## src/rtl/station_seek.sv

```systemverilog
// -----------------------------------------------------------------------------
// station_seek
//   Seek/scan controller that sequences the DDS tuning word K fed to
//   radio_core. A seek pulse steps K one channel at a time across the FM band
//   (wrapping at the band edges). On each channel it waits SETTLE enable ticks
//   for the demodulator, then averages `level` over 2**LOG2_DWELL enable ticks.
//   The seek stops on the first channel whose average meets `threshold`, or
//   after the whole band has been covered and K is back at its start value.
//
// Optional feature (macro SEEK_MUTE_EN):
//   defined   : mute = busy, plus a hold of SETTLE enable ticks after preset_load
//   undefined : mute tied low, no hold counter
//
// Ports
//   clk          system clock (clk240m)
//   reset        asynchronous, active-high reset
//   en           one-clk timing enable; settle/dwell counters advance only on en
//   preset_k     manual tuning word from freq_select
//   preset_load  one-clk pulse: K <= preset_k, abort any seek (highest priority)
//   seek_up      one-clk pulse: start seek toward K_MAX (wins over seek_down)
//   seek_down    one-clk pulse: start seek toward K_MIN
//   level        unsigned carrier level, sampled on every en while measuring
//   threshold    lock threshold compared against the dwell average
//   K            tuning word to radio_core
//   busy         seek in progress
//   locked       last seek ended on a station
//   not_found    last seek covered the full band without a station
//   mute         audio mute request
//   dbg_state    current controller state (IDLE=0 STEP=1 SETTLE=2 MEASURE=3
//                DECIDE=4) for observation only
//
// Handshake: there is no valid/ready flow; seek_up/seek_down are accepted only
// while busy=0 and are otherwise dropped, preset_load is always accepted.
// -----------------------------------------------------------------------------
module station_seek #(
  parameter int                   width_dds   = 32,
  parameter int                   width_level = 16,
  parameter logic [width_dds-1:0] K_MIN       = '0,
  parameter logic [width_dds-1:0] K_MAX       = 32'hFFFF_F000,
  parameter logic [width_dds-1:0] K_STEP      = 32'h100,
  parameter int                   SETTLE      = 64,
  parameter int                   LOG2_DWELL  = 5
) (
  input  logic                   clk,
  input  logic                   reset,
  input  logic                   en,
  input  logic [width_dds-1:0]   preset_k,
  input  logic                   preset_load,
  input  logic                   seek_up,
  input  logic                   seek_down,
  input  logic [width_level-1:0] level,
  input  logic [width_level-1:0] threshold,
  output logic [width_dds-1:0]   K,
  output logic                   busy,
  output logic                   locked,
  output logic                   not_found,
  output logic                   mute,
  output logic [2:0]             dbg_state
);

  typedef enum logic [2:0] {
    S_IDLE    = 3'd0,
    S_STEP    = 3'd1,
    S_SETTLE  = 3'd2,
    S_MEASURE = 3'd3,
    S_DECIDE  = 3'd4
  } state_t;

  localparam int DWELL   = 1 << LOG2_DWELL;
  localparam int ACC_W   = width_level + LOG2_DWELL;
  localparam int CNT_MAX = (SETTLE > DWELL) ? SETTLE : DWELL;
  localparam int CNT_W   = $clog2(CNT_MAX + 1);

  localparam logic [CNT_W-1:0] SETTLE_LAST = CNT_W'(SETTLE - 1);
  localparam logic [CNT_W-1:0] DWELL_LAST  = CNT_W'(DWELL - 1);

  state_t               r_state;
  logic [width_dds-1:0] r_k;
  logic [width_dds-1:0] r_start_k;
  logic                 r_dir_up;
  logic                 r_busy;
  logic                 r_locked;
  logic                 r_not_found;
  logic [CNT_W-1:0]     r_cnt;      // shared: settle ticks, then dwell samples
  logic [ACC_W-1:0]     r_acc;

  // Next-channel arithmetic is done one bit wider so that the band-edge
  // comparisons cannot be fooled by a carry out of width_dds bits.
  logic [width_dds:0]   w_up_sum;
  logic [width_dds:0]   w_down_lim;
  logic [width_dds-1:0] w_next_k;
  logic [ACC_W-1:0]     w_avg;
  logic                 w_hit;

  assign w_up_sum   = {1'b0, r_k} + {1'b0, K_STEP};
  assign w_down_lim = {1'b0, K_MIN} + {1'b0, K_STEP};

  always_comb begin
    w_next_k = r_k - K_STEP;
    if (r_dir_up) begin
      if (w_up_sum > {1'b0, K_MAX}) w_next_k = K_MIN;
      else                          w_next_k = w_up_sum[width_dds-1:0];
    end else begin
      if ({1'b0, r_k} < w_down_lim) w_next_k = K_MAX;
      else                          w_next_k = r_k - K_STEP;
    end
  end

  assign w_avg = r_acc >> LOG2_DWELL;
  assign w_hit = (w_avg >= {{LOG2_DWELL{1'b0}}, threshold});

  always_ff @(posedge clk or posedge reset) begin
    if (reset) begin
      r_state     <= S_IDLE;
      r_k         <= K_MIN;
      r_start_k   <= K_MIN;
      r_dir_up    <= 1'b1;
      r_busy      <= 1'b0;
      r_locked    <= 1'b0;
      r_not_found <= 1'b0;
      r_cnt       <= '0;
      r_acc       <= '0;
    end else if (preset_load) begin
      // Manual tuning aborts everything; a simultaneous seek pulse is dropped.
      r_state     <= S_IDLE;
      r_k         <= preset_k;
      r_busy      <= 1'b0;
      r_locked    <= 1'b0;
      r_not_found <= 1'b0;
      r_cnt       <= '0;
    end else begin
      case (r_state)
        S_IDLE: begin
          if (seek_up || seek_down) begin
            r_dir_up    <= seek_up;
            r_start_k   <= r_k;
            r_locked    <= 1'b0;
            r_not_found <= 1'b0;
            r_busy      <= 1'b1;
            r_state     <= S_STEP;
          end
        end
        S_STEP: begin
          r_k     <= w_next_k;
          r_cnt   <= '0;
          r_state <= S_SETTLE;
        end
        S_SETTLE: begin
          if (en) begin
            if (r_cnt == SETTLE_LAST) begin
              r_cnt   <= '0;
              r_acc   <= '0;
              r_state <= S_MEASURE;
            end else begin
              r_cnt <= r_cnt + CNT_W'(1);
            end
          end
        end
        S_MEASURE: begin
          if (en) begin
            r_acc <= r_acc + {{LOG2_DWELL{1'b0}}, level};
            if (r_cnt == DWELL_LAST) begin
              r_cnt   <= '0;
              r_state <= S_DECIDE;
            end else begin
              r_cnt <= r_cnt + CNT_W'(1);
            end
          end
        end
        S_DECIDE: begin
          if (w_hit) begin
            r_locked <= 1'b1;
            r_busy   <= 1'b0;
            r_state  <= S_IDLE;
          end else if (r_k == r_start_k) begin
            // Back where we started: the full band has been measured.
            r_not_found <= 1'b1;
            r_busy      <= 1'b0;
            r_state     <= S_IDLE;
          end else begin
            r_state <= S_STEP;
          end
        end
        default: r_state <= S_IDLE;
      endcase
    end
  end

`ifdef SEEK_MUTE_EN
  // Keeps audio muted while the demodulator settles on a manually loaded K.
  logic [CNT_W-1:0] r_mute_cnt;

  always_ff @(posedge clk or posedge reset) begin
    if (reset) begin
      r_mute_cnt <= '0;
    end else if (preset_load) begin
      r_mute_cnt <= CNT_W'(SETTLE);
    end else if (en && (r_mute_cnt != '0)) begin
      r_mute_cnt <= r_mute_cnt - CNT_W'(1);
    end
  end

  assign mute = r_busy | (r_mute_cnt != '0);
`else
  assign mute = 1'b0;
`endif

  assign K         = r_k;
  assign busy      = r_busy;
  assign locked    = r_locked;
  assign not_found = r_not_found;
  assign dbg_state = r_state;

endmodule

```

## config.mk

```make
export PLATFORM = ihp-sg13g2
export DESIGN_NAME = station_seek
export DESIGN_NICKNAME = d
export VERILOG_FILES = /design/src/rtl/station_seek.sv
export SDC_FILE = /design/constraint.sdc
export NUM_CORES = 1
export LEC_CHECK = 0
export BUFFER_PORTS_ARGS = -buffer_cell sg13g2_buf_2
export CORE_MARGIN = 30
export CORE_UTILIZATION = 40
export DETAILED_ROUTE_END_ITERATION = 8
export SKIP_LAST_GASP = 1
export SLEW_MARGIN = 20
export SYNTH_ARGS = -nofsm -noshare
export SYNTH_HDL_FRONTEND = slang
export SYNTH_SLANG_ARGS = --single-unit
export TNS_END_PERCENT = 20
```

## constraint.sdc

```tcl
create_clock -name clk -period 2.2 [get_ports clk]
set_clock_uncertainty 0.15 [all_clocks]
set_input_delay 0.22 -clock clk [delete_from_list [all_inputs] [get_ports clk]]
set_output_delay 0.22 -clock clk [all_outputs]
set_load 0.05 [all_outputs]
```

==> reports/metrics.yaml, run 1 <==
cp_max_fo: 8
crit_slowest_cell: "and4_1"
synth_top_area_share: 0.375
die_area_sq_um: 57500
status: "finished, violations left"
cts-root-buf: "buf_8"
die_w_um: 240
drv_fanout: 1
syn_avg_cell_area_sq_um: 14.3
arrival_ns: 2.07
firstDrtPassIters: 4
drv_cap: 0
netlist_instances: 905
hold_ws_ns: 0.0295
worstSetupStartpointType: "register"
critPathTopFamily: "simple AND/OR/NAND/NOR gates"
intPower_uw: 5360
regArea_sq_um: 4850
setup-violations-final: 0
p_clk_frac: 0.216
seqPwrFrac: 0.470
slew_viol_final: 0
dieHeight_um: 240
path_clk_slew_ns: 0.03
numCtsBuffers: 17
well_tap_count: 0
port_buffers: 107
yosysSeqAreaShare: 0.375
fp-row-count: 47
p_leak_uw: 1.13
yosysWarnings: 1
via_per_inst: 6.49
power.switching_uw: 2450
track_usage: 0.0707
slew-limit-headroom: 0.835
worst_path_largest_cell_delay_ns: 0.27
grt_pass1_wl_mm: 47.5
clockBufferDepth: 2
required_ns: 2.22
initial_core_util: 0.405
htreeDepth: 4
final_nets: 1142
path_cells: "and4_1, nand4_1, buf_1, nor4_2, a21o_1, a21oi_1, buf_1, o21ai_1, a21oi_1, nor3_1, o21ai_1"
path_class: "register to register"
worstMarginPinSlew_ns: 0.413
wirelength_metal2_mm: 16.5
p_comb_frac: 0.315
rsz0062_at_grt: "true"
dr_wl_metal3_mm: 13.3
num_vias: 7025
syn_nets: 975
syn_area_sq_um: 12900
fin_crit_ns: 2.05
ir_worst_vdd_uv: 35000
core_area_sq_um: 31900
synth.top_cells.by_area: "dfrbpq_1 (38%), o21ai_1 (6.1%), xnor2_1 (5.5%)"
rrSetupSlack_ns: 0.15
nFillCells: 1923
fmax_ghz: 0.488
timing.final.ws_setup_ns: 0.151
place_ws_ns: 0.176
gp_congestion: 0.521
dp_hpwl_mm: 24.9
antenna_left: 0
synth_top_area_cell: "dfrbpq_1"
routed-wl-metal4_mm: 1.19
ys.flop_type: "dfrbpq_1"
synth_cell_type_count: 34
grt_pass1_vias: 6994
grt-ovfl-total: 0
drt_iter0_drc: 387
post-route-period-util: 0.931
worstHoldPathType: "input port to asynchronous set/reset pin"
critPathBufInv: 2
violations: "fanout limit"
routedWlPerCell_um: 28.6
drive_above_1_share: 0.127
areaGrowthSynthToFinish_pct: 16.7
report.final.hold_viol_count: 0
power.total_uw: 7810
end_kind: "register"
cts.sinks: 99
grt_max_degree: 17
p_sw_frac: 0.313
synth_seq_cells: 99
insertion_delay_ns: 0.30
antenna_found_initial: 0
multi_input_area_sq_um: 7060
drc_errors: 0
power_density_nw_per_um2: 517
num_antenna_cells: 0
io_pins: 109
cts_tree: "done"
wl_mm: 31.0
## flip-flops by register name, summed over array words and instances (netlist names)
signal,count
dbg_state,3
locked,1
busy,1
not_found,1
r_start_k,32
K,32
r_cnt,7
r_dir_up,1
r_acc,21
## power groups by stage
stage	combinational [uW]	sequential [uW]	clock, uW
floorplan	1780	3710	0
global placement	2380	3670	0
detailed placement	2410	3680	0
CTS	2460	3670	1700
global route	2710	3730	1780
finish	2460	3670	1680
## layout by cell type (no fill, tap or decap), drive strengths merged
cell type	n
a221oi	18
nand2b	23
nand4	35
or2	17
nand2	79
a21o	16
tielo	1
nand3	38
and4	7
mux2	37
or3	2
inv	60
nand3b	12
nor3	30
nor4	16
or4	8
and3	6
a22oi	33
dfrbpq	99
xor2	12
o21ai	87
a21oi	58
xnor2	49
and2	23
dlygate4sd3	23
buf	225
nor2b	15
nor2	54
## worst register-to-register path, stage delays in order (launching register included)
cell and delay (ns):
dfrbpq_1 0.25, and4_1 0.27, nand4_1 0.21, buf_1 0.12, nor4_2 0.15, a21o_1 0.15
a21oi_1 0.05, buf_1 0.17, o21ai_1 0.12, a21oi_1 0.08, nor3_1 0.11, o21ai_1 0.09
## layer usage
metal,up-vias,track usage,share of wire
Metal4,0,0.00248,0.038
Metal5,-,0,0
Metal3,189,0.110,0.43
Metal2,3244,0.178,0.53
Metal1,3592,-,-
## cells in the mapped netlist, drive strengths merged, types with 8 or more instances
master / n
dfrbpq: 99
o21ai: 87
buf: 83
nand2: 79
a21oi: 58
nor2: 54
xnor2: 49
inv: 47
nand3: 38
mux2: 37
nand4: 35
a22oi: 33
nor3: 30
and2: 23
nand2b: 23
a221oi: 18
or2: 17
a21o: 16
nor4: 16
nor2b: 15
nand3b: 12
xor2: 12
or4: 8
## path summary, 6_finish.rpt
check | start | end | depth (start not counted)
setup reg to reg | K[11]$_DFFE_PP0P_ | K[10]$_DFFE_PP0P_ | 11
min in group clk | preset_k[11] | K[11]$_DFFE_PP0P_ | 3
setup / recovery | K[11]$_DFFE_PP0P_ | K[10]$_DFFE_PP0P_ | 11
hold / removal | reset | K[5]$_DFFE_PP0P_ | 2
max in group asynchronous | reset | r_start_k[1]$_DFFE_PP0P_ | 5
hold reg to reg | r_cnt[5]$_DFFE_PP0P_ | r_cnt[5]$_DFFE_PP0P_ | 2
## kinds of logic after synthesis
logic type | count (synthesis) | synth area share
simple gates | 365 | 0.260
buf+inv | 130 | 0.0784
other cells | 1 | 0.000561
mux | 37 | 0.0519
flops | 99 | 0.375
xor+xnor | 61 | 0.0685
compound gates | 212 | 0.166
## final cells by class
| cell class | instances | share of cell area |
|---|---|---|
| sequential | 99 | 0.322 |
| clock buffer | 17 | 0.0497 |
| clock inverter | 13 | 0.00469 |
| timing repair buffer | 231 | 0.139 |
| tie | 1 | 0.000481 |
| inverter | 47 | 0.0171 |
| multi-input combinational | 675 | 0.468 |
## metrics by stage
step | util | instance area, sq um | setup TNS (ns) | instances
2_1_floorplan | - | 12900 | 0 | 905
3_3_place_gp | 0.435 | 13900 | 0 | 1028
6_report | 0.473 | 15100 | 0 | 1083
5_1_grt | 0.473 | 15100 | -0.00393 | 1083
3_5_place_dp | 0.435 | 13900 | 0 | 1028
4_1_cts | 0.472 | 15100 | 0 | 1081
## repair_timing
item,CTS,global route
setup buffers,0,2
resized for setup,0,1
setup endpoints to repair,0,10
hold buffers,23,0
endpoints found under the hold margin,22,0
Power figures use the tool's default switching activity.
==> inputs of run 2 (changes only) <==
- CORE_MARGIN: 30 -> default
==> reports/metrics.yaml, run 2 (synthesis gave the netlist of run 1 again) <==
intPower_uw: 5370
well_tap_count: 0
grt_pass1_wl_mm: 45.3
drc_errors: 0
power.switching_uw: 2450
path_cells: "dlygate4sd3_1, buf_2, a22oi_1, o21ai_1, buf_1, buf_1, buf_1, buf_1, a21o_1, a221oi_1, o21ai_1, and2_1, a221oi_1, mux2_1, nand4_1"
worstSetupStartpointType: "input port"
cts.sinks: 99
p_leak_uw: 1.13
p_sw_frac: 0.313
crit_path_start: "level[0]"
path_class: "input port to register"
grt-ovfl-total: 0
drive_above_1_share: 0.126
insertion_delay_ns: 0.31
fin_util: 0.474
layout_common_cells: "buf_2 (112), dfrbpq_1 (99), buf_1 (96)"
largest_registers: "K (32), r_start_k (32), r_acc (21)"
slew-limit-headroom: 0.855
initial_core_util: 0.405
antenna_found_initial: 0
num_vias: 6978
end_kind: "register"
dp_cells: 1025
cts_tree: "done"
arrival_ns: 2.12
seqPwrFrac: 0.469
fin_crit_ns: 2.09
grt_max_degree: 17
path_clk_slew_ns: 0.03
io_pins: 109
drt_iter0_drc: 414
dp_hpwl_mm: 23.2
num_antenna_cells: 0
required_ns: 2.23
p_comb_frac: 0.316
final_nets: 1144
fmax_ghz: 0.478
report.final.hold_viol_count: 0
p_clk_frac: 0.215
dieHeight_um: 215
worst_r2r_startpoint: "K[9]$_DFFE_PP0P_"
drv_cap: 0
status: "finished, violations left"
min_from: "preset_k[29]"
worst_path_largest_cell_delay_ns: 0.36
rsz0062_at_grt: "true"
worst_path_most_repeated_cell: "buf_1"
grt_pass1_vias: 6960
port_buffers: 107
final_cells: 1085
critPathTopFamily: "compound AO/OA/AOI/OAI gates"
power_density_nw_per_um2: 517
die_w_um: 215
worstMarginPinSlew_ns: 0.364
gp_congestion: 0.514
power.total_uw: 7820
wl_mm: 29.3
antenna_left: 0
drv_fanout: 1
fp-row-count: 47
setup-violations-final: 0
clockBufferDepth: 2
numCtsBuffers: 17
critPathBufInv: 6
via_per_inst: 6.43
slew_viol_final: 0
nFillCells: 1935
areaGrowthSynthToFinish_pct: 16.9
violations: "fanout limit"
post-route-period-util: 0.951
track_usage: 0.0843
crit_slowest_cell: "dlygate4sd3_1"
firstDrtPassIters: 5
final_common_cell: "buf_2"
worstHoldPathType: "input port to register"
htreeDepth: 4
cts-root-buf: "buf_8"
cp_max_fo: 4
core_area_sq_um: 31900
die_area_sq_um: 46100
routedWlPerCell_um: 27.0
ir_worst_vdd_uv: 8070
## run 2: cell count changes in the layout (fill, tap and decap cells not counted)
| cell | before | now |
|---|---|---|
| a21oi_2 | 1 | 2 |
| a21oi_1 | 57 | 56 |
| buf_1 | 95 | 96 |
| dlygate4sd3_1 | 23 | 25 |
| buf_2 | 113 | 112 |
## run 2: worst paths after layout
kind / to / slack [ns] / cells after the start
min reg2reg: r_cnt[5]$_DFFE_PP0P_ / 0.16 / 2
max reg2reg: K[1]$_DFFE_PP0P_ / 0.13 / 10
max in group asynchronous: K[4]$_DFFE_PP0P_ / 1.23 / 5
max: r_acc[14]$_DFFE_PP0P_ / 0.11 / 15
min: K[29]$_DFFE_PP0P_ / 0.01 / 3
min in group asynchronous: r_acc[19]$_DFFE_PP0P_ / 0.03 / 2
## run 2: area by class of cell
class | count | area [sq um] | share of cell area
Clock buffer | 17 | 749 | 0.0496
Multi-Input combinational cell | 675 | 7070 | 0.467
Timing Repair Buffer | 233 | 2120 | 0.140
Clock inverter | 13 | 70.8 | 0.00468
Tie cell | 1 | 7.26 | 0.000480
Sequential cell | 99 | 4850 | 0.321
Inverter | 47 | 258 | 0.0170
## run 2: stage by stage
step	hold WS [ns]	TNS, ns	cell area, sq um	worst slack (ns)
2_1_floorplan	0.130	0	12900	0.144
3_3_place_gp	0.153	0	13800	0.182
3_5_place_dp	0.151	0	13800	0.0803
4_1_cts	0.000887	0	15100	0.0636
5_1_grt	0.00340	-0.122	15100	-0.0431
6_report	0.0136	0	15100	0.108
## run 2: metal layers
layer | global-route usage | vias to the layer above | wire, um
Metal1 | - | 3595 | -
Metal2 | 0.210 | 3190 | 15400
Metal3 | 0.132 | 189 | 12700
Metal4 | 0.00305 | 4 | 1170
Metal5 | 0 | - | 55
## run 2: what timing repair did
action,in CTS,in global routing
endpoints found under the setup margin,0,8
hold endpoints to repair,23,1
hold buffers,24,1
gates resized for setup,0,2
setup buffers,0,5
## run 2: worst register-to-register path, stage by stage (launching register included)
cell	delay, ns
dfrbpq_1	0.21
buf_1	0.12
and4_1	0.23
nand4_1	0.25
xnor2_1	0.13
and3_1	0.19
a21o_2	0.21
a21oi_2	0.08
or2_1	0.21
a22oi_1	0.13
inv_1	0.05
## run 2: power by group through the flow
stage | clock, uW | combinational (uW) | sequential (uW)
after detailed placement | 0 | 2400 | 3680
final | 1680 | 2470 | 3670
after global routing | 1780 | 2720 | 3730
after floorplan | 0 | 1780 | 3710
after CTS | 1710 | 2450 | 3660
after global placement | 0 | 2380 | 3670
==> inputs of run 3 (changes only) <==
- CTS_CLUSTER_DIAMETER: default -> 100
- HOLD_SLACK_MARGIN: default -> 0.02
==> reports/metrics.yaml, run 3 (synthesis gave the netlist of run 1 again) <==
status: "finished, violations left"
violations: "fanout limit"
num_vias: 7028
wirelength_metal2_mm: 15.5
wl_mm: 29.4
worstMarginPinSlew_ns: 0.362
arrival_ns: 2.12
power_density_nw_per_um2: 514
r2r_cells: 10
fp-row-count: 47
cts.sinks: 99
worst_path_largest_cell_delay_ns: 0.36
largest_registers: "K (32), r_start_k (32), r_acc (21)"
placed_area_sq_um: 13800
power.total_uw: 7830
drv_cap: 0
grt-ovfl-total: 0
worstHoldPathType: "input port to asynchronous set/reset pin"
end_kind: "register"
timing.final.ws_setup_ns: 0.114
track_usage: 0.0846
grt_pass1_wl_mm: 45.5
areaGrowthSynthToFinish_pct: 17.9
drc_errors: 0
slew_viol_final: 0
final_nets: 1152
hold_ws_ns: 0.0318
die_w_um: 215
ir_worst_vdd_uv: 9210
setup-violations-final: 0
drv_fanout: 1
routedWlPerCell_um: 26.9
worstSetupStartpointType: "input port"
crit_path_start: "level[0]"
insertion_delay_ns: 0.31
core_area_sq_um: 31900
path_class: "input port to register"
htreeDepth: 4
cts_tree: "done"
cts-root-buf: "buf_8"
crit_slowest_cell: "dlygate4sd3_1"
firstDrtPassIters: 4
required_ns: 2.23
dp_hpwl_mm: 23.2
well_tap_count: 0
num_antenna_cells: 0
rsz0062_at_grt: "true"
dieHeight_um: 215
p_leak_uw: 1.12
port_buffers: 107
report.final.hold_viol_count: 0
fmax_ghz: 0.479
cp_max_fo: 4
drive_above_1_share: 0.125
via_per_inst: 6.43
clockBufferDepth: 2
fin_crit_ns: 2.09
final_common_cell: "buf_2"
grt_max_degree: 17
die_area_sq_um: 46100
io_pins: 109
final_area_sq_um: 15300
antenna_found_initial: 0
worst_r2r_startpoint: "K[9]$_DFFE_PP0P_"
numCtsBuffers: 17
grt_pass1_vias: 6999
antenna_left: 0
place_ws_ns: 0.0803
initial_core_util: 0.405
post-route-period-util: 0.948
dr_wl_metal3_mm: 12.8
path_clk_slew_ns: 0.03
drt_iter0_drc: 354
slew-limit-headroom: 0.856
routed-wl-metal4_mm: 1.17
layout_common_cells: "buf_2 (112), dfrbpq_1 (99), buf_1 (96)"
worst_path_most_repeated_cell: "buf_1"
gp_congestion: 0.514
path_cells: "dlygate4sd3_1, buf_2, a22oi_1, o21ai_1, buf_1, buf_1, buf_1, buf_1, a21o_1, a221oi_1, o21ai_1, and2_1, a221oi_1, mux2_1, nand4_1"
==> run 3: cell types whose count changed in the layout (fill, tap and decap cells not counted), sizes merged <==
cell	before	now
dlygate4sd3	25	33
==> run 3: final timing paths <==
kind	endpoint	slack [ns]
min in group clk	r_acc[14]$_DFFE_PP0P_	0.04
max in group asynchronous	K[4]$_DFFE_PP0P_	1.23
max reg2reg	K[27]$_DFFE_PP0P_	0.12
min	r_acc[19]$_DFFE_PP0P_	0.03
min reg2reg	r_cnt[5]$_DFFE_PP0P_	0.16
max	r_acc[14]$_DFFE_PP0P_	0.11
==> run 3: layer usage <==
layer | vias to the layer above | part of all wire | global-route usage
Metal1 | 3613 | - | -
Metal2 | 3231 | 0.53 | 0.210
Metal3 | 180 | 0.43 | 0.133
Metal4 | 4 | 0.040 | 0.00353
Metal5 | - | 0.000034 | 0
==> run 3: critical path, delay by kind of cell <==
family	cells	cell delay [ns]
compound gates	6	0.80
buf+inv	6	0.75
mux	1	0.19
simple gates	2	0.15
==> run 3: where the power goes <==
group | switching (uW) | total, uW | internal, uW
registers | 428 | 3670 | 3240
clock network | 576 | 1680 | 1110
logic | 1450 | 2480 | 1030
total | 2450 | 7830 | 5380
==> run 3: cell type report <==
| class | instances | area (sq um) |
|---|---|---|
| clock buffers | 17 | 749 |
| clock inverters | 13 | 70.8 |
| fillers | 1921 | 16600 |
| inverters | 47 | 258 |
| multi-input cells | 675 | 7070 |
| flip-flops and latches | 99 | 4850 |
| tie cells | 1 | 7.26 |
| repair buffers | 241 | 2250 |
==> run 3: what timing repair did <==
item / in CTS / in global routing
hold buffers: 32 / 1
setup buffers: 0 / 5
hold endpoints to repair: 31 / 1
endpoints found under the setup margin: 0 / 8
resized for setup: 0 / 2
==> run 3: metrics by stage <==
step | cells | TNS (ns) | util
finish | 1093 | 0 | 0.478
global route | 1093 | -0.122 | 0.478
CTS | 1087 | 0 | 0.476
detailed placement | 1025 | 0 | 0.434
global placement | 1025 | 0 | 0.434
floorplan | 905 | 0 | -
